This run uses the ASAP7 PDK with modified .lib files. The gates' delay, capacitance and power values were changed, so the results differ from those of the original ASAP7. The other PDK files (.lef, .gds, wire RC) are unchanged.

### config.mk
export PLATFORM = asap7
export DESIGN_NAME = poly_basemul_ctrl
export DESIGN_NICKNAME = d
export VERILOG_FILES = /design/src/rtl/poly_basemul_ctrl.sv
export SDC_FILE = /design/constraint.sdc
export NUM_CORES = 1
export LEC_CHECK = 0
export BC_NLDM_LIB_FILES = /design/modified/asap7sc7p5t_AO_RVT_FF_nldm_211120.lib /design/modified/asap7sc7p5t_INVBUF_RVT_FF_nldm_220122.lib /design/modified/asap7sc7p5t_OA_RVT_FF_nldm_211120.lib /design/modified/asap7sc7p5t_SIMPLE_RVT_FF_nldm_211120.lib /design/modified/asap7sc7p5t_SEQ_RVT_FF_nldm_220123.lib
export BUFFER_PORTS_ARGS = -buffer_cell BUFx3_ASAP7_75t_R
export CAP_MARGIN = 5
export CORE_MARGIN = 0.75
export CORE_UTILIZATION = 50
export CORNER = BC
export DETAILED_ROUTE_END_ITERATION = 12
export GPL_ROUTABILITY_DRIVEN = 0
export MAX_ROUTING_LAYER = M5
export PLACE_DENSITY = 0.81
export SLEW_MARGIN = 20
export SYNTH_ARGS = -nofsm -noshare
export SYNTH_HDL_FRONTEND = slang
export SYNTH_SLANG_ARGS = --single-unit
### constraint.sdc
# times in ps, capacitances in fF
create_clock -name i_clk -period 420 [get_ports i_clk]
set_input_delay 63 -clock i_clk [delete_from_list [all_inputs] [get_ports i_clk]]
set_output_delay 63 -clock i_clk [all_outputs]
set_load 0.5 [all_outputs]
### src/rtl/poly_basemul_ctrl.sv
// poly_basemul_ctrl
//   Sequencer for the Kyber-512 NTT-domain pointwise product r = a o b
//   (q = 3329). Walks the 128 coefficient pairs. For each pair k it reads the
//   a/b pair words and zeta, drives the pair multiplier (basemul) through its
//   enable/done handshake, then writes the result pair to r memory.
//
//   Optional feature: define PBM_CYCLE_COUNT_EN to add the o_cycles busy-cycle
//   counter port. The default build has no counter and no o_cycles port.
//
// Ports
//   i_clk, i_rst           clock; synchronous active-high reset
//   i_start / o_busy       start pulse (ignored while busy) / busy flag
//   o_done                 one-cycle pulse after the last pair is written
//   o_rd_en, o_rd_addr     a/b pair read strobe and address (1-cycle latency)
//   i_a_pair, i_b_pair     {coef[2k+1], coef[2k]} read data
//   o_zeta_idx, i_zeta     zeta ROM index (k>>1) and returned zeta
//   o_bm_en                basemul enable, high while a pair is in flight
//   o_bm_p_*/o_bm_q_*      basemul operands; o_bm_zeta = zeta or Q-zeta
//   i_bm_r_h/l, i_bm_done  basemul result and done pulse
//   o_wr_en/addr/data      r memory write port
//   o_cycles               busy-cycle counter (PBM_CYCLE_COUNT_EN only)
module poly_basemul_ctrl #(
  parameter int Q       = 3329,
  parameter int N_PAIRS = 128,
  parameter int AW      = 7
) (
  input  logic          i_clk,
  input  logic          i_rst,
  input  logic          i_start,
  output logic          o_busy,
  output logic          o_done,
  output logic [AW-1:0] o_rd_addr,
  output logic          o_rd_en,
  input  logic [23:0]   i_a_pair,
  input  logic [23:0]   i_b_pair,
  output logic [AW-2:0] o_zeta_idx,
  input  logic [11:0]   i_zeta,
  output logic          o_bm_en,
  output logic [11:0]   o_bm_p_h,
  output logic [11:0]   o_bm_p_l,
  output logic [11:0]   o_bm_q_h,
  output logic [11:0]   o_bm_q_l,
  output logic [11:0]   o_bm_zeta,
  input  logic [11:0]   i_bm_r_h,
  input  logic [11:0]   i_bm_r_l,
  input  logic          i_bm_done,
  output logic          o_wr_en,
  output logic [AW-1:0] o_wr_addr,
  output logic [23:0]   o_wr_data
`ifdef PBM_CYCLE_COUNT_EN
  ,
  output logic [15:0]   o_cycles
`endif
);

  localparam logic [11:0]   Q12    = 12'(Q);
  localparam logic [AW-1:0] LAST_K = AW'(N_PAIRS - 1);

  typedef enum logic [2:0] {
    S_IDLE,
    S_READ,
    S_LATCH,
    S_RUN,
    S_WRITE,
    S_DONE
  } state_t;

  state_t        state_q, state_d;
  logic [AW-1:0] k_q, k_d;
  logic [11:0]   p_h_q, p_l_q, q_h_q, q_l_q, zeta_q;
  logic [23:0]   res_q;

  // Odd pairs use -zeta. Zero maps to zero so the output never equals Q.
  function automatic logic [11:0] neg_zeta(input logic [11:0] z);
    return (z == 12'd0) ? 12'd0 : Q12 - z;
  endfunction

  // State register
  always_ff @(posedge i_clk) begin
    if (i_rst) begin
      state_q <= S_IDLE;
      k_q     <= '0;
    end else begin
      state_q <= state_d;
      k_q     <= k_d;
    end
  end

  // Next-state logic
  always_comb begin
    state_d = state_q;
    k_d     = k_q;
    case (state_q)
      S_IDLE: begin
        k_d = '0;
        if (i_start) state_d = S_READ;
      end
      S_READ:  state_d = S_LATCH;
      S_LATCH: state_d = S_RUN;
      S_RUN: begin
        if (i_bm_done) state_d = S_WRITE;
      end
      S_WRITE: begin
        k_d     = k_q + 1'b1;
        state_d = (k_q == LAST_K) ? S_DONE : S_READ;
      end
      S_DONE: begin
        k_d     = '0;
        state_d = S_IDLE;
      end
      default: begin
        k_d     = '0;
        state_d = S_IDLE;
      end
    endcase
  end

  // Operand and result registers. Operands are captured once per pair in
  // LATCH (read data arrives one cycle after READ) and stay stable through
  // RUN and WRITE. The result is only taken while RUN sees a done pulse.
  always_ff @(posedge i_clk) begin
    if (i_rst) begin
      p_h_q  <= '0;
      p_l_q  <= '0;
      q_h_q  <= '0;
      q_l_q  <= '0;
      zeta_q <= '0;
      res_q  <= '0;
    end else begin
      if (state_q == S_LATCH) begin
        p_h_q  <= i_a_pair[23:12];
        p_l_q  <= i_a_pair[11:0];
        q_h_q  <= i_b_pair[23:12];
        q_l_q  <= i_b_pair[11:0];
        zeta_q <= k_q[0] ? neg_zeta(i_zeta) : i_zeta;
      end
      if (state_q == S_RUN && i_bm_done) begin
        res_q <= {i_bm_r_h, i_bm_r_l};
      end
    end
  end

  // Output logic. Enable drops in WRITE so basemul is back in its idle
  // state with en low and cannot re-trigger on the same operands.
  always_comb begin
    o_busy     = (state_q != S_IDLE);
    o_done     = (state_q == S_DONE);
    o_rd_en    = (state_q == S_READ);
    o_rd_addr  = (state_q == S_READ) ? k_q : '0;
    o_zeta_idx = (state_q == S_READ) ? k_q[AW-1:1] : '0;
    o_bm_en    = (state_q == S_RUN);
    o_wr_en    = (state_q == S_WRITE);
    o_wr_addr  = (state_q == S_WRITE) ? k_q : '0;
    o_wr_data  = (state_q == S_WRITE) ? res_q : '0;
    o_bm_p_h   = p_h_q;
    o_bm_p_l   = p_l_q;
    o_bm_q_h   = q_h_q;
    o_bm_q_l   = q_l_q;
    o_bm_zeta  = zeta_q;
  end

`ifdef PBM_CYCLE_COUNT_EN
  // Cleared when a start is accepted, counts every busy cycle (DONE
  // included), then holds until the next accepted start.
  logic [15:0] cyc_q, cyc_d;

  always_comb begin
    cyc_d = cyc_q;
    if (state_q == S_IDLE && i_start) cyc_d = '0;
    else if (state_q != S_IDLE)       cyc_d = cyc_q + 16'd1;
  end

  always_ff @(posedge i_clk) begin
    if (i_rst) cyc_q <= '0;
    else       cyc_q <= cyc_d;
  end

  assign o_cycles = cyc_q;
`endif

endmodule

### asap7_excerpts/config.mk
# From asap7/config.mk (excerpt)
# The design's config.mk overrides what is set with ?=.
export DONT_USE_CELLS          = *x1p*_ASAP7* *xp*_ASAP7*
export DONT_USE_CELLS          += SDF* ICG*
export IO_PLACER_H             ?= M4
export IO_PLACER_V             ?= M5
export MIN_ROUTING_LAYER       ?= M2
export MIN_CLK_ROUTING_LAYER   ?= M4
export MAX_ROUTING_LAYER       ?= M7
### asap7_excerpts/tech.lef
# From asap7/lef/asap7_tech_1x_201209.lef (excerpt)
LAYER M2
  TYPE ROUTING ;
  DIRECTION HORIZONTAL ;
  WIDTH 0.018 ;
  PITCH 0.045 0.036 ;
END M2
LAYER M3
  TYPE ROUTING ;
  DIRECTION VERTICAL ;
  PITCH 0.036 ;
  WIDTH 0.018 ;
END M3
LAYER M4
  TYPE ROUTING ;
  DIRECTION HORIZONTAL ;
  PITCH 0.048 ;
  WIDTH 0.024 ;
END M4
LAYER M5
  TYPE ROUTING ;
  DIRECTION VERTICAL ;
  PITCH 0.048 ;
  WIDTH 0.024 ;
END M5
LAYER M6
  TYPE ROUTING ;
  DIRECTION HORIZONTAL ;
  PITCH 0.064 ;
  WIDTH 0.032 ;
END M6
LAYER M7
  TYPE ROUTING ;
  DIRECTION VERTICAL ;
  PITCH 0.064 ;
  WIDTH 0.032 ;
  TYPE ROUTING ;
  DIRECTION VERTICAL ;
END M7
# From asap7/lef/asap7sc7p5t_28_R_1x_220121a.lef (excerpt)
SITE asap7sc7p5t
  CLASS CORE ;
  SIZE 0.054 BY 0.270 ;
END asap7sc7p5t
### asap7_excerpts/setRC.tcl
# From asap7/setRC.tcl (excerpt)
# Resistance in kohm and capacitance in fF, per um of wire. Final timing uses extracted values instead.
set_layer_rc -layer M2 -resistance 4.62311E-02 -capacitance 1.84542E-01
set_layer_rc -layer M3 -resistance 3.63251E-02 -capacitance 1.53955E-01
set_layer_rc -layer M4 -resistance 2.03083E-02 -capacitance 1.89434E-01
set_layer_rc -layer M5 -resistance 1.93005E-02 -capacitance 1.71593E-01
set_layer_rc -layer M6 -resistance 1.18619E-02 -capacitance 1.76146E-01
set_layer_rc -layer M7 -resistance 1.25311E-02 -capacitance 1.47030E-01
set_wire_rc -signal -resistance 3.23151E-02 -capacitance 1.73323E-01
set_wire_rc -clock -resistance 5.13971E-02 -capacitance 1.44549E-01
### asap7_excerpts/modified/cells.lib
/* modified .lib: these are not the original PDK's values */
/* Excerpt of the modified library that the flow read. It holds, for a selection of cell families,
   the type with the most total area after synthesis (run 1). Some cells of the worst setup path
   after synthesis (run 1) are included. Delay tables are given for some arcs of that path, cut to
   the rows and columns near its slews and loads. Further tables are examples, with their first few
   index points only. All files have the units and conditions of the first. Other cells, attributes
   and tables are omitted. */
/* /design/modified/asap7sc7p5t_AO_RVT_FF_nldm_211120.lib (modified) */
library (asap7sc7p5t_AO_RVT_FF_nldm_211120) {
  delay_model : table_lookup;
  capacitive_load_unit (1,ff);
  leakage_power_unit : "1pW";
  time_unit : "1ps";
  voltage_unit : "1V";
  nom_voltage : 0.77;
  lu_table_template (delay_template_7x7_x1) {
    variable_1 : input_net_transition;
    variable_2 : total_output_net_capacitance;
  }
  cell (AOI21x1_ASAP7_75t_R) {
    area : 0.11664;
    leakage_power () {
      value : 66.2499;
    }
    pin (Y) {
      direction : output;
      function : "(!A1 * !B) + (!A2 * !B)";
      max_capacitance : 23.04;
      timing () {
        related_pin : "A1";
        timing_sense : negative_unate;
        timing_type : combinational;
        cell_rise (delay_template_7x7_x1) {
          index_1 ("5, 10, 20");
          index_2 ("0.36, 0.72");
          values ( \
            "6.68432, 7.84489", \
            "7.73735, 9.02756", \
            "9.17808, 10.6637" \
          );
        }
      }
    }
    pin (A1) {
      direction : input;
      capacitance : 1.68611;
      rise_capacitance : 1.66366;
      fall_capacitance : 1.68611;
    }
    pin (A2) {
      direction : input;
      capacitance : 1.48209;
      rise_capacitance : 1.48082;
      fall_capacitance : 1.48209;
    }
    pin (B) {
      direction : input;
      capacitance : 1.6886;
      rise_capacitance : 1.6886;
      fall_capacitance : 1.68522;
    }
  }
}
/* /design/modified/asap7sc7p5t_INVBUF_RVT_FF_nldm_220122.lib (modified) */
library (asap7sc7p5t_INVBUF_RVT_FF_nldm_211120) {
  lu_table_template (delay_template_7x7_x1) {
    variable_1 : input_net_transition;
    variable_2 : total_output_net_capacitance;
  }
  cell (BUFx2_ASAP7_75t_R) {
    area : 0.0729;
    leakage_power () {
      value : 55.6663;
    }
    pin (Y) {
      direction : output;
      function : "A";
      max_capacitance : 92.16;
      timing () {
        related_pin : "A";
        timing_sense : positive_unate;
        timing_type : combinational;
        cell_rise (delay_template_7x7_x1) {
          index_1 ("20, 40");
          index_2 ("5.76, 11.52");
          values ( \
            "25.6078, 34.0635", \
            "29.7469, 38.2832" \
          );
        }
      }
    }
    pin (A) {
      direction : input;
      capacitance : 0.761695;
      rise_capacitance : 0.761695;
      fall_capacitance : 0.761252;
    }
  }
  cell (INVx1_ASAP7_75t_R) {
    area : 0.04374;
    leakage_power () {
      value : 21.8529;
    }
    pin (Y) {
      direction : output;
      function : "!A";
      max_capacitance : 46.08;
      timing () {
        related_pin : "A";
        timing_sense : negative_unate;
        timing_type : combinational;
        cell_rise (delay_template_7x7_x1) {
          index_1 ("5, 10");
          index_2 ("0.72, 1.44, 2.88");
          values ( \
            "3.29476, 4.54755, 7.0007", \
            "4.23236, 5.61434, 8.05645" \
          );
        }
      }
    }
    pin (A) {
      direction : input;
      capacitance : 0.957202;
      rise_capacitance : 0.957149;
      fall_capacitance : 0.957202;
    }
  }
}
/* /design/modified/asap7sc7p5t_OA_RVT_FF_nldm_211120.lib (modified) */
library (asap7sc7p5t_OA_RVT_FF_nldm_211120) {
  lu_table_template (delay_template_7x7_x1) {
    variable_1 : input_net_transition;
    variable_2 : total_output_net_capacitance;
  }
  power_lut_template (power_template_7x7_x1) {
    variable_1 : input_transition_time;
    variable_2 : total_output_net_capacitance;
  }
  cell (OA211x2_ASAP7_75t_R) {
    area : 0.11664;
    leakage_power () {
      value : 47.2441;
    }
    pin (Y) {
      direction : output;
      function : "(A1 * B * C) + (A2 * B * C)";
      max_capacitance : 92.16;
      timing () {
        related_pin : "A1";
        timing_sense : positive_unate;
        timing_type : combinational;
        cell_rise (delay_template_7x7_x1) {
          index_1 ("5, 10");
          index_2 ("1.44, 2.88, 5.76");
          values ( \
            "20.5205, 23.5781, 28.6281", \
            "22.0254, 24.9815, 30.0558" \
          );
        }
      }
      internal_power () {
        related_pin : "C";
        when : "(!A1 * A2 * B)";
        rise_power (power_template_7x7_x1) {
          index_1 ("5, 10");
          index_2 ("1.44, 2.88");
          values ( \
            "0.382156, 0.392147", \
            "0.378612, 0.388264" \
          );
        }
      }
    }
    pin (A1) {
      direction : input;
      capacitance : 0.757632;
      rise_capacitance : 0.751295;
      fall_capacitance : 0.757632;
    }
    pin (A2) {
      direction : input;
      capacitance : 0.798587;
      rise_capacitance : 0.798094;
      fall_capacitance : 0.798587;
    }
    pin (B) {
      direction : input;
      capacitance : 0.611824;
      rise_capacitance : 0.611824;
      fall_capacitance : 0.602407;
    }
    pin (C) {
      direction : input;
      capacitance : 0.626165;
      rise_capacitance : 0.626165;
      fall_capacitance : 0.614799;
    }
  }
}
/* /design/modified/asap7sc7p5t_SIMPLE_RVT_FF_nldm_211120.lib (modified) */
library (asap7sc7p5t_SIMPLE_RVT_FF_nldm_250407) {
  lu_table_template (delay_template_7x7) {
    variable_1 : input_net_transition;
    variable_2 : total_output_net_capacitance;
  }
  power_lut_template (power_template_7x7) {
    variable_1 : input_transition_time;
    variable_2 : total_output_net_capacitance;
  }
  cell (AND2x2_ASAP7_75t_R) {
    area : 0.08748;
    pin (Y) {
      direction : output;
      function : "(A * B)";
      max_capacitance : 92.16;
      timing () {
        related_pin : "A";
        timing_sense : positive_unate;
        timing_type : combinational;
        cell_fall (delay_template_7x7) {
          index_1 ("10, 20");
          index_2 ("2.88, 5.76, 11.52");
          values ( \
            "19.4959, 23.4893, 30.7564", \
            "22.956, 26.9537, 34.2351" \
          );
        }
      }
    }
    pin (A) {
      direction : input;
      capacitance : 0.780427;
      rise_capacitance : 0.780427;
      fall_capacitance : 0.764846;
    }
    pin (B) {
      direction : input;
      capacitance : 0.796275;
      rise_capacitance : 0.795072;
      fall_capacitance : 0.796275;
    }
  }
  cell (AND3x1_ASAP7_75t_R) {
    area : 0.08748;
    cell_leakage_power : 35.4653;
    leakage_power () {
      value : 35.4653;
    }
    pin (Y) {
      direction : output;
      function : "(A * B * C)";
      max_capacitance : 46.08;
    }
    pin (A) {
      direction : input;
      capacitance : 0.901584;
      rise_capacitance : 0.900342;
      fall_capacitance : 0.901584;
    }
    pin (B) {
      direction : input;
      capacitance : 0.845177;
      rise_capacitance : 0.845177;
      fall_capacitance : 0.829761;
    }
    pin (C) {
      direction : input;
      capacitance : 0.890675;
      rise_capacitance : 0.890675;
      fall_capacitance : 0.8742;
    }
  }
  cell (NAND2x1_ASAP7_75t_R) {
    area : 0.08748;
    cell_leakage_power : 48.195;
    leakage_power () {
      value : 48.195;
    }
    pin (Y) {
      direction : output;
      function : "(!A) + (!B)";
      max_capacitance : 46.08;
      timing () {
        related_pin : "B";
        timing_sense : negative_unate;
        timing_type : combinational;
        cell_rise (delay_template_7x7) {
          index_1 ("10, 20");
          index_2 ("1.44, 2.88, 5.76");
          values ( \
            "9.12308, 12.779, 19.8991", \
            "11.8128, 15.8836, 23.0169" \
          );
        }
      }
    }
    pin (A) {
      direction : input;
      capacitance : 1.28399;
      rise_capacitance : 1.28399;
      fall_capacitance : 1.24392;
    }
    pin (B) {
      direction : input;
      capacitance : 1.28585;
      rise_capacitance : 1.28394;
      fall_capacitance : 1.28585;
    }
  }
  cell (NOR2x1_ASAP7_75t_R) {
    area : 0.08748;
    cell_leakage_power : 41.2856;
    leakage_power () {
      value : 41.2856;
    }
    pin (Y) {
      direction : output;
      function : "(!A * !B)";
      max_capacitance : 46.08;
      timing () {
        related_pin : "B";
        timing_sense : negative_unate;
        timing_type : combinational;
        cell_fall (delay_template_7x7) {
          index_1 ("20, 40");
          index_2 ("0.72, 1.44");
          values ( \
            "5.991, 7.77002", \
            "7.55902, 9.87149" \
          );
        }
      }
    }
    pin (A) {
      direction : input;
      capacitance : 1.12212;
      rise_capacitance : 1.08433;
      fall_capacitance : 1.12212;
    }
    pin (B) {
      direction : input;
      capacitance : 1.13732;
      rise_capacitance : 1.13732;
      fall_capacitance : 1.1353;
    }
  }
  cell (OR2x2_ASAP7_75t_R) {
    area : 0.08748;
    cell_leakage_power : 68.3514;
    leakage_power () {
      value : 68.3514;
    }
    pin (Y) {
      direction : output;
      function : "(A) + (B)";
      max_capacitance : 92.16;
      timing () {
        related_pin : "A";
        timing_sense : positive_unate;
        timing_type : combinational;
        cell_rise (delay_template_7x7) {
          index_1 ("5, 10");
          index_2 ("1.44, 2.88, 5.76");
          values ( \
            "15.8549, 18.4693, 23.0781", \
            "17.5873, 20.1949, 24.8123" \
          );
        }
      }
      internal_power () {
        related_pin : "B";
        rise_power (power_template_7x7) {
          index_1 ("5, 10, 20");
          index_2 ("1.44, 2.88, 5.76");
          values ( \
            "0.799477, 0.838727, 0.874612", \
            "0.776492, 0.813744, 0.852002", \
            "0.74677, 0.7718, 0.805883" \
          );
        }
      }
    }
    pin (A) {
      direction : input;
      capacitance : 0.752096;
      rise_capacitance : 0.735579;
      fall_capacitance : 0.752096;
    }
    pin (B) {
      direction : input;
      capacitance : 0.749375;
      rise_capacitance : 0.749375;
      fall_capacitance : 0.748627;
    }
  }
  cell (XNOR2x2_ASAP7_75t_R) {
    area : 0.16038;
    cell_leakage_power : 75.6389;
    leakage_power () {
      value : 75.6389;
    }
    pin (Y) {
      direction : output;
      function : "(A * B) + (!A * !B)";
      max_capacitance : 92.16;
      timing () {
        related_pin : "A";
        timing_sense : non_unate;
        timing_type : combinational;
        cell_rise (delay_template_7x7) {
          index_1 ("5, 10");
          index_2 ("1.44, 2.88, 5.76");
          values ( \
            "16.7956, 18.6322, 21.9295", \
            "17.7315, 19.5724, 22.8665" \
          );
        }
      }
    }
    pin (A) {
      direction : input;
      capacitance : 1.04977;
      rise_capacitance : 1.04356;
      fall_capacitance : 1.04977;
    }
    pin (B) {
      direction : input;
      capacitance : 0.98391;
      rise_capacitance : 0.98391;
      fall_capacitance : 0.89067;
    }
  }
}
/* /design/modified/asap7sc7p5t_SEQ_RVT_FF_nldm_220123.lib (modified) */
library (asap7sc7p5t_SEQ_RVT_FF_nldm_220123) {
  lu_table_template (delay_template_7x7) {
    variable_1 : input_net_transition;
    variable_2 : total_output_net_capacitance;
  }
  power_lut_template (passive_power_template_7x1) {
    variable_1 : input_transition_time;
  }
  cell (DFFHQNx1_ASAP7_75t_R) {
    area : 0.2916;
    leakage_power () {
      value : 96.4467;
    }
    pin (QN) {
      direction : output;
      function : "IQN";
      max_capacitance : 46.08;
      timing () {
        related_pin : "CLK";
        timing_sense : non_unate;
        timing_type : rising_edge;
        cell_fall (delay_template_7x7) {
          index_1 ("5, 10");
          index_2 ("1.44, 2.88");
          values ( \
            "32.2101, 37.409", \
            "33.5854, 38.7855" \
          );
        }
      }
    }
    pin (CLK) {
      direction : input;
      capacitance : 0.51157;
      rise_capacitance : 0.5071;
      fall_capacitance : 0.51157;
      internal_power () {
        when : "(!D * !QN)";
        fall_power (passive_power_template_7x1) {
          index_1 ("5, 10");
          values ( \
            "0.846728, 0.839893" \
          );
        }
      }
    }
    pin (D) {
      direction : input;
      capacitance : 0.608923;
      rise_capacitance : 0.608923;
      fall_capacitance : 0.606871;
    }
    ff (IQN,IQNN) {
      clocked_on : "CLK";
      next_state : "!D";
    }
  }
}
The following results are with the modified .lib, not the original.
-- Cells and area after synthesis (run 1), for the excerpt's cell types
- instances and area (cell ; number ; area (µm²)):
    DFFHQNx1 ; 94 ; 27.410
    OA211x2 ; 81 ; 9.448
    OR2x2 ; 46 ; 4.024
    NOR2x1 ; 42 ; 3.674
    INVx1 ; 75 ; 3.280
    NAND2x1 ; 35 ; 3.062
    BUFx2 ; 28 ; 2.041
    AND3x1 ; 13 ; 1.137
    XNOR2x2 ; 4 ; 0.642
    AOI21x1 ; 5 ; 0.583
    AND2x2 ; 5 ; 0.437
    other types (20) ; 78 ; 9.156
    total ; 506 ; 64.896

-- Cell delays on the worst setup path before layout (run 1)
No wires, ideal clock.
- path type: flip-flop to output port
- launch clock arrival: 0.0 ps
- arcs (cell ; pins ; edges ; slew at the input (ps) ; fanout ; load capacitance (fF) ; cell delay (ps)):
    DFFHQNx1 ; CLK -> QN ; rise -> fall ; 0.0 ; 1 ; 1.76 ; 32.0
    BUFx6f ; A -> Y ; fall -> fall ; 17.1 ; 10 ; 9.91 ; 20.9
    AND2x2 ; A -> Y ; fall -> fall ; 13.1 ; 7 ; 6.46 ; 25.4
    NAND2x1 ; B -> Y ; fall -> rise ; 20.0 ; 3 ; 2.66 ; 15.3
    BUFx3 ; A -> Y ; rise -> rise ; 20.1 ; 10 ; 11.22 ; 27.7
    BUFx2 ; A -> Y ; rise -> rise ; 27.8 ; 10 ; 11.37 ; 35.5
    NOR2x1 ; B -> Y ; rise -> fall ; 39.9 ; 1 ; 0.50 ; 6.8
- data arrival time: 163.6 ps
- data required time: 357.0 ps
- setup slack: 193.4 ps

The following results are with the modified .lib, not the original.
==> qor.txt, run 1 <==
TritonCTS clock tree -> built
Hold Crit Endpoint -> k_q[0]
Layout area overhead -> 26.67%
Final Non-Filler Cells -> 762
Post-synthesis xor/xnor area fraction -> 1.730%
Logic gate share of total power -> 24.8%
Critical-path top delay cell -> DFFHQNx1
DRT iter0 DRCs -> 112
Final hold violation count -> 0
Share of cells above drive strength 1 -> 55.74%
Largest family of logic cells by synthesized area -> simple AND/OR/NAND/NOR gates
R2R cell count -> 5
# H-tree levels -> 3
Initial core utilization -> 51.70%
Worst hold start -> i_rst
Total Power -> 837.3 uW
Adder-Cell Fraction of Synth Area -> 0%
Wire per inst -> 1.832 microns
DP HPWL -> 1043 microns
First-pass GRT wire length -> 2213 microns
Vias per cell -> 6.615
Fmax -> 2892 MHz
Worst Tran Pin Value -> 154.7 ps
DRC -> 0
Cells after DPL -> 747
Via count -> 5,041
Sequential power share -> 53.3%
Leakage -> 0.03433 uW
Final Skew -> 3.550 ps
Post-CTS Setup Inserts -> 0
Worst-path clk slew -> 20 ps
Core area -> 125.5 sq um
Row count -> 41
Post-cts sizing count -> 0
Setup TNS -> 0 ps
Netlist Area Pre-Place -> 64.90 sq um
Hold path cells -> 2
Post-CTS Hold Fix Bufs -> 0
Slew HR -> 51.66%
Gr ovfl total -> 0
Fillers -> 667
Worst setup path start -> state_q[2]
Simple-Gate Fraction of Synth Area -> 23.68%
Final nets -> 764
Post-Route WL -> 1396 microns
Outcome -> complete, no violations
Syn nets -> 594
Hold WC Path Type -> primary input to register
Register area share after synthesis -> 42.24%
Synth warn -> 1
Final setup violation count -> 0
Ports -> 197
Largest net degree at the start of global routing -> 50
Clock Latency Late Sink -> 54 ps
Worst Path Buf+Inv -> 3
Core Util, Final -> 65.48%
Longest Clk Path Bufs -> 2
DIE WIDTH -> 12.89 microns
Maximum fanout along the worst path -> 22
Sw Ratio -> 23.40%
Internal power -> 641.4 uW
Kind of critical path -> register to output pin
Min Tclk post-route -> 345.8 ps
Register bit total from synthesis -> 94
Final Cell Area -> 82.20 sq um
CP endpoint kind -> output pin
Clock root cell -> BUFx4
Netlist cell types -> 31
Mean Syn Cell Area -> 0.1283 sq um
RSZ-0062 raised after global routing -> false
Peak per-stage delay on the critical path -> 63 ps
Compound-Gate Fraction of Synth Area -> 20.65%
Worst reg2reg setup slack -> 114 ps
Antenna-violating nets left -> 0
Max_cap viols -> 0
Vias in the first global route -> 4,801
Delay-heaviest family, CP -> buffers and inverters
Reg2reg end -> o_bm_p_h[5]
CP arrival -> 283 ps
Critical Path Source Type -> register
Router iterations before antenna repair -> 4
Most frequent CP cell -> BUFx3
Area of the multi-input gates -> 29.90 sq um
Worst r2r src -> state_q[2]
Die Area -> 166.2 sq um
Crit path cell chain -> INVx1 > NAND2x1 > BUFx3 > NOR2x1 > BUFx3
Max-slew violation count -> 0
Max VDD drop -> 3450 uV
Power per cell area -> 10,190 nW/um^2
IO Port Bufs -> 196
FF+latch area -> 27.41 sq um
Synth Instances -> 506
CTS Sinks -> 94
Psw -> 196.0 uW
Period utilization -> 82.32%
Die Ht -> 12.89 microns
Worst EP required -> 357 ps
GRT Overall Usage -> 13.44%
ANT cells -> 0
Clock network power share -> 21.9%
CTS buffer count -> 9
Placed cell area -> 80.86 sq um
[registers in the layout, indices dropped and copies added (netlist names)]
register and cells:
o_bm_q_h 12, res_q 24, o_bm_q_l 12, o_bm_zeta 12, state_q 3, k_q 7
o_bm_p_l 12, o_bm_p_h 12
[how the worst max path moves through the flow]
stage / end / slack [ps] / depth (start not counted)
floorplan: o_wr_addr[5] / 193 / 6
global placement: o_bm_zeta[5] / 126 / 5
detailed placement: o_bm_zeta[5] / 124 / 5
CTS: o_wr_data[12] / 76 / 5
global route: o_wr_data[9] / 61 / 5
finish: o_wr_data[9] / 74 / 5
[cell families (layout without fill, tap and decap cells)]
| group | after synthesis | count (layout) |
|---|---|---|
| AND/OR/NAND/NOR | 170 | 170 |
| buffers and inverters | 120 | 294 |
| AO/OA/AOI/OAI | 115 | 115 |
| flip-flops | 94 | 94 |
| XOR/XNOR | 7 | 7 |
[synth_stat cells]
| cell type | number | area share [%] |
|---|---|---|
| OR2x2 | 46 | 6.2 |
| DFFHQNx1 | 94 | 42 |
| INVx2 | 1 | 0.090 |
| AO21x1 | 5 | 0.67 |
| OR5x1 | 2 | 0.36 |
| XNOR2x2 | 4 | 0.99 |
| OR4x1 | 7 | 1.1 |
| INVx1 | 75 | 5.1 |
| NAND3x1 | 1 | 0.25 |
| AND3x1 | 13 | 1.8 |
| NAND2x1 | 35 | 4.7 |
| OAI21x1 | 3 | 0.54 |
| BUFx12f | 4 | 1.6 |
| OA211x2 | 81 | 15 |
| AND5x1 | 1 | 0.18 |
| BUFx6f | 2 | 0.45 |
| OR3x1 | 10 | 1.3 |
| OR3x2 | 1 | 0.16 |
| NOR3x1 | 1 | 0.25 |
| AND4x1 | 2 | 0.31 |
| AOI211x1 | 3 | 0.81 |
| BUFx3 | 10 | 1.3 |
| AND2x2 | 5 | 0.67 |
| OA21x2 | 16 | 2.5 |
| BUFx2 | 28 | 3.1 |
| XOR2x2 | 3 | 0.74 |
| OR2x4 | 4 | 0.72 |
| OA31x2 | 1 | 0.34 |
| NOR2x1 | 42 | 5.7 |
| AOI21x1 | 5 | 0.90 |
| AOI221x1 | 1 | 0.31 |
[power by group through the flow]
stage | Combinational [uW] | Sequential, uW | Clock (uW)
CTS | 208 | 446 | 186
global route | 216 | 447 | 195
detailed placement | 208 | 462 | 0
finish | 208 | 446 | 184
floorplan | 145 | 458 | 0
global placement | 206 | 462 | 0
[layout by cell type (no fill, tap or decap)]
master	n
BUFx3	202
DFFHQNx1	94
OA211x2	81
INVx1	77
OR2x2	46
NOR2x1	42
NAND2x1	35
OA21x2	16
AND3x1	13
OR3x1	10
BUFx4	9
OR4x1	6
AND2x2	5
AOI21x1	5
AO21x1	5
XNOR2x2	4
OR2x4	4
OAI21x1	3
AOI211x1	3
XOR2x2	3
BUFx2	3
OR5x1	2
AND4x1	2
INVx2	1
OR3x2	1
AND5x1	1
AOI221x1	1
OR4x2	1
NOR3x1	1
NAND3x1	1
OA31x2	1
BUFx4f	1
BUFx6f	1
[layout make-up]
cell class,count,area share (%)
Clock buffer,13,1.525
Clock inverter,2,0.1064
Inverter,76,4.062
Multi-Input combinational cell,292,36.38
Sequential cell,94,33.35
Tap cell,82,2.909
Timing Repair Buffer,203,21.67
[routing by layer]
layer  wire length (microns)  vias up  GRT usage [%]  share of wire (%)
M1                         -     1995              -                  -
M2                       531     2569          23.89                 38
M3                       595      352          17.83                 43
M4                       147      125          3.118                 11
M5                       121        0          6.401                8.7
M6                         0        0              -                  0
M7                         0        -              -                  0
[through the flow]
step                      setup WS, ps  hold slack, ps
after floorplan                  193.4           41.91
after global placement           125.9           44.79
after detailed placement         124.3           43.23
after CTS                        75.76           19.44
after global routing             61.30           17.75
final                            74.25           21.40
(Power assumes the default switching activity.)
==> run 2: changes to the inputs <==
--- a/config.mk
+++ b/config.mk
@@ -9,12 +9,12 @@
 export BUFFER_PORTS_ARGS = -buffer_cell BUFx3_ASAP7_75t_R
 export CAP_MARGIN = 5
 export CORE_MARGIN = 0.75
-export CORE_UTILIZATION = 50
+export CORE_UTILIZATION = 46
 export CORNER = BC
 export DETAILED_ROUTE_END_ITERATION = 12
 export GPL_ROUTABILITY_DRIVEN = 0
 export MAX_ROUTING_LAYER = M5
-export PLACE_DENSITY = 0.81
+export PLACE_DENSITY = 0.79
 export SLEW_MARGIN = 20
 export SYNTH_ARGS = -nofsm -noshare
 export SYNTH_HDL_FRONTEND = slang
==> constraint.sdc (replaced) <==
# times in ps, capacitances in fF
create_clock -name i_clk -period 290 [get_ports i_clk]
set_input_delay 43.5 -clock i_clk [delete_from_list [all_inputs] [get_ports i_clk]]
set_output_delay 43.5 -clock i_clk [all_outputs]
set_load 0.5 [all_outputs]
The following results are with the modified .lib, not the original.
==> qor.txt, run 2 (synthesis results as in run 1) <==
Worst reg2reg setup slack -> 61 ps (-52 ps)
Wire per inst -> 1.813 microns (-1.0%)
Hold Crit Endpoint -> state_q[1]
GRT Overall Usage -> 12.37% (-1.1 points)
Highest-count cells in the layout ignoring fill and taps -> BUFx3 (198), DFFHQNx1 (93), OA211x2 (81)
Largest net degree at the start of global routing -> 49 (-2.0%)
DRT iter0 DRCs -> 127 (+13%)
Antenna-violating nets left -> 0 (unchanged)
Final hold violation count -> 0 (unchanged)
Ports -> 197 (unchanged)
Leakage -> 0.03505 uW (+2.1%)
CP arrival -> 232 ps (-50 ps)
Layout area overhead -> 27.97%
Power per cell area -> 14,610 nW/um^2 (+43%)
Initial core utilization -> 47.27% (-4.4 points)
Reg2reg end -> o_bm_q_h[4]
Logic gate share of total power -> 25.0% (+0.2 points)
Worst Path Buf+Inv -> 2 (-1)
DIE WIDTH -> 13.38 microns (+3.8%)
Final setup violation count -> 0 (unchanged)
Max reg flops -> 24 (unchanged)
Clock root cell -> BUFx4
Post-Route WL -> 1396 microns (unchanged)
Worst r2r src -> state_q[2]
Via count -> 5,008 (-0.65%)
Gr ovfl total -> 0 (unchanged)
Min Tclk post-route -> 275.9 ps
RSZ-0062 raised after global routing -> false
# H-tree levels -> 3 (unchanged)
Leading cell type in the layout, fill and taps excluded -> BUFx3
Sequential power share -> 53.2% (about the same)
Hold WC Path Type -> primary input to register
Router iterations before antenna repair -> 4 (unchanged)
Max VDD drop -> 5371 uV (+56%)
Die Area -> 178.9 sq um (+7.7%)
IO Port Bufs -> 196 (unchanged)
Period utilization -> 95.15%
CTS Sinks -> 94 (unchanged)
Maximum fanout along the worst path -> 30 (+36%)
Row count -> 43 (+4.9%)
Core area -> 137.3 sq um (+9.4%)
Crit path cell chain -> AND2x2 > NAND2x1 > BUFx6f > NOR2x1 > BUFx3
Post-CTS Setup Inserts -> 0 (unchanged)
R2R cell count -> 5 (unchanged)
Kind of critical path -> register to output pin
Clock Latency Late Sink -> 54 ps (about the same)
Peak per-stage delay on the critical path -> 59 ps (-5 ps)
Max-slew violation count -> 0 (unchanged)
Internal power -> 926.3 uW (+44%)
First-pass GRT wire length -> 2203 microns (-0.45%)
Psw -> 286.7 uW (+46%)
Critical Path Source Type -> register
Clock network power share -> 21.7% (-0.2 points)
CTS buffer count -> 9 (unchanged)
Share of cells above drive strength 1 -> 56.29% (+0.55 points)
Longest Clk Path Bufs -> 2 (unchanged)
Hold path cells -> 2 (unchanged)
Critical-path top delay cell -> DFFHQNx1
Sw Ratio -> 23.63% (+0.23 points)
Delay-heaviest family, CP -> simple AND/OR/NAND/NOR gates
Most flop-heavy register -> res_q
DRC -> 0 (unchanged)
TritonCTS clock tree -> built
Fmax -> 3624 MHz
Vias per cell -> 6.504 (-1.7%)
DP HPWL -> 1059 microns (+1.5%)
Hold_ws -> 4.522 ps (-16.87 ps)
Worst EP required -> 247 ps (-110 ps)
Die Ht -> 13.38 microns (+3.8%)
Final nets -> 768 (+0.52%)
Final Skew -> 2.584 ps (-0.9667 ps)
Max_cap viols -> 0 (unchanged)
CP endpoint kind -> output pin
Vias in the first global route -> 4,855 (+1.1%)
Setup TNS -> 0 ps (unchanged)
Worst Tran Pin Value -> 123.8 ps (-30.93 ps)
Slew HR -> 61.33% (+9.7 points)
ANT cells -> 0 (unchanged)
Worst hold start -> i_bm_done
Outcome -> complete, no violations
Worst-path clk slew -> 20 ps (about the same)
==> run 2: changes by cell type in the layout (fill, tap and decap cells not counted), sizes merged <==
cell	change
BUF	+4
==> run 2: timing repair <==
item                       in CTS  in global routing
resized for setup               0                  1
hold endpoints to repair        0                  1
setup endpoints to repair       0                  4
hold buffers                    0                  1
==> run 2: through the flow <==
step | area (sq um) | utilization [%] | std cells | power (uW) | setup WS (ps)
global placement | 81.65 | 59.47 | 754 | 969.7 | 69.77
floorplan | 64.90 | - | 506 | 874.2 | 82.94
CTS | 82.96 | 60.42 | 769 | 1217 | 11.55
detailed placement | 81.65 | 59.47 | 754 | 972.1 | 66.69
global route | 83.05 | 60.49 | 770 | 1243 | 4.207
finish | 83.05 | 60.49 | 770 | 1213 | 14.08
==> run 2: worst reg2reg max path: stages (launching register included) <==
cell and delay [ps]:
DFFHQNx1 39, INVx1 24, OR3x2 55, BUFx6f 32
OR2x4 51, OA211x2 27
==> run 2: worst max-delay path by stage <==
stage	startpoint	endpoint	cells after the start	slack, ps
5_1_grt	state_q[1]	o_wr_data[8]	5	4
3_5_place_dp	state_q[2]	o_bm_q_h[5]	5	67
3_3_place_gp	state_q[2]	o_bm_q_h[4]	5	70
6_report	state_q[1]	o_wr_data[4]	5	14
4_1_cts	state_q[0]	o_wr_en	5	12
2_1_floorplan	state_q[0]	o_wr_addr[5]	6	83
==> run 2: power groups by stage <==
stage / clock, uW / combinational [uW] / sequential, uW
after floorplan: 0 / 210 / 664
after global placement: 0 / 302 / 668
after detailed placement: 0 / 304 / 668
after CTS: 267 / 305 / 646
after global routing: 282 / 315 / 647
final: 264 / 304 / 645
==> run 2: final cells by class <==
class                      count  area, sq um
fill                         722        54.25
inverter                      76        3.339
clock buffer                  13        1.210
clock inverter                 2       0.1021
timing repair buffer         207        18.56
sequential                    94        27.43
multi-input combinational    292        29.90
tap                           86        2.508
==> run 2: routing by layer <==
layer | vias to the layer above | share of wire, % | GRT usage, % | wire, microns
M5 | 0 | 9.1 | 6.078 | 127
M6 | 0 | 0 | - | 0
M2 | 2554 | 38 | 21.14 | 531
M1 | 2003 | - | - | -
M4 | 132 | 8.4 | 2.642 | 117
M7 | - | 0 | - | 0
M3 | 319 | 44 | 17.15 | 620
==> run 3: changes to the inputs <==
--- a/config.mk
+++ b/config.mk
@@ -13,6 +13,7 @@
 export CORNER = BC
 export DETAILED_ROUTE_END_ITERATION = 12
 export GPL_ROUTABILITY_DRIVEN = 0
+export HOLD_SLACK_MARGIN = 15.0
 export MAX_ROUTING_LAYER = M5
 export PLACE_DENSITY = 0.79
 export SLEW_MARGIN = 20
The following results are with the modified .lib, not the original.
==> qor.txt, run 3 (synthesis results as in run 1) <==
CTS Sinks -> 94 (unchanged)
DP HPWL -> 1059 microns (unchanged)
# H-tree levels -> 3 (unchanged)
Dpl ws -> 66.69 ps (unchanged)
Critical-path top delay cell -> DFFHQNx1
GRT Overall Usage -> 12.63% (+0.25 points)
Final setup violation count -> 0 (unchanged)
Crit path cell chain -> AND2x2 > NAND2x1 > BUFx6f > NOR2x1 > BUFx3
Setup ws final -> 14.72 ps (+0.6446 ps)
Worst Tran Pin Value -> 124.0 ps (+0.2454 ps)
Total Power -> 1223 uW (+0.79%)
Peak per-stage delay on the critical path -> 59 ps (about the same)
Final Non-Filler Cells -> 799 (+3.8%)
Clock Latency Late Sink -> 54 ps (about the same)
Share of cells above drive strength 1 -> 58.06% (+1.8 points)
Outcome -> complete, no violations
Post-CTS Setup Inserts -> 0 (unchanged)
Max_cap viols -> 0 (unchanged)
Final Skew -> 2.613 ps (+0.02904 ps)
CP arrival -> 232 ps (about the same)
Largest net degree at the start of global routing -> 49 (unchanged)
Hold WC Path Type -> primary input to register
Antenna-violating nets left -> 0 (unchanged)
Vias per cell -> 6.401 (-1.6%)
Fillers -> 709 (-1.8%)
Longest Clk Path Bufs -> 2 (unchanged)
Die Ht -> 13.38 microns (unchanged)
Gr ovfl total -> 0 (unchanged)
Hold path cells -> 3 (+1)
Clock root cell -> BUFx4
Core area -> 137.3 sq um (unchanged)
R2R cell count -> 5 (unchanged)
Cells after DPL -> 754 (unchanged)
Max reg flops -> 24 (unchanged)
Min Tclk post-route -> 275.3 ps (-0.6446 ps)
Row count -> 43 (unchanged)
Final nets -> 797 (+3.8%)
Delay-heaviest family, CP -> simple AND/OR/NAND/NOR gates
Vias in the first global route -> 5,034 (+3.7%)
Period utilization -> 94.92% (-0.22 points)
Setup TNS -> 0 ps (unchanged)
Critical path depth -> 5 (unchanged)
Highest-count cells in the layout ignoring fill and taps -> BUFx3 (198), DFFHQNx1 (93), OA211x2 (81)
Final hold violation count -> 0 (unchanged)
First-pass GRT wire length -> 2257 microns (+2.5%)
Max VDD drop -> 5378 uV (+0.13%)
Wire per inst -> 1.771 microns (-2.3%)
Power per cell area -> 14,360 nW/um^2 (-1.7%)
Maximum fanout along the worst path -> 30 (unchanged)
Initial core utilization -> 47.27% (unchanged)
Post-Route WL -> 1415 microns (+1.4%)
Core Util, Final -> 62.03% (+1.5 points)
DRT iter0 DRCs -> 113 (-11%)
Critical Path Source Type -> register
Via count -> 5,114 (+2.1%)
CP endpoint kind -> output pin
Kind of critical path -> register to output pin
Layout area overhead -> 31.23%
Fmax -> 3633 MHz (+0.23%)
RSZ-0062 raised after global routing -> false
DRC -> 0 (unchanged)
Leading cell type in the layout, fill and taps excluded -> BUFx3
IO Port Bufs -> 196 (unchanged)
DIE WIDTH -> 13.38 microns (unchanged)
TritonCTS clock tree -> built
ANT cells -> 0 (unchanged)
Worst Path Buf+Inv -> 2 (unchanged)
Worst-path clk slew -> 19 ps (about the same)
Leakage -> 0.03586 uW (+2.3%)
Ports -> 197 (unchanged)
Slew HR -> 61.25% (-0.077 points)
CTS buffer count -> 9 (unchanged)
Router iterations before antenna repair -> 4 (unchanged)
Worst EP required -> 247 ps (about the same)
Max-slew violation count -> 0 (unchanged)
Most flop-heavy register -> res_q
Die Area -> 178.9 sq um (unchanged)
run 3: changes by cell type in the layout (fill, tap and decap cells not counted), sizes merged:
cell  delta
BUF     +29
run 3: routing by layer:
| layer | share of wire [%] | global-route usage [%] | up-vias | wire, microns |
|---|---|---|---|---|
| M3 | 46 | 18.27 | 326 | 644 |
| M2 | 38 | 21.35 | 2594 | 538 |
| M6 | 0 | - | 0 | 0 |
| M1 | - | - | 2061 | - |
| M4 | 8.3 | 2.574 | 133 | 118 |
| M5 | 8.0 | 5.539 | 0 | 113 |
| M7 | 0 | - | - | 0 |
run 3: final timing paths:
path	endpoint	from	slack [ps]
worst max-delay path	o_wr_data[4]	state_q[1]	15
worst min-delay path	state_q[1]	i_bm_done	19
worst max register to register	o_bm_q_h[4]	state_q[2]	61
worst min register to register	o_bm_zeta[8]	o_bm_zeta[8]	45
run 3: what timing repair did:
item / 4_1_cts / 5_1_grt
hold buffers: 29 / 1
setup endpoints to repair: 0 / 4
endpoints found under the hold margin: 31 / 2
resized for setup: 0 / 1
run 3: tightest hold or removal path, delay by kind of cell:
kind | cells | cell delay (ps)
AOI/OAI and AO/OA | 1 | 13
buffers and inverters | 2 | 26
run 3: final cells by class:
type,instances,area [sq um],share of cell area (%)
timing repair buffer,236,20.67,24.28
multi-input combinational,292,29.90,35.11
clock inverter,2,0.1021,0.1198
inverter,76,3.339,3.921
clock buffer,13,1.210,1.421
sequential,94,27.43,32.20
tap,86,2.508,2.945
run 3: stage by stage:
stage	cell area (sq um)	hold slack [ps]
after floorplan	64.90	41.91
after global placement	81.65	43.42
after detailed placement	81.65	43.75
after CTS	85.07	15.12
after global routing	85.16	15.60
final	85.16	18.58
run 3: power breakdown:
part           internal [uW]  total [uW]  leakage [uW]  switching, uW
Clock                    107         263      0.000582            156
Sequential               626         646       0.00987           19.8
Combinational            201         314        0.0254            114
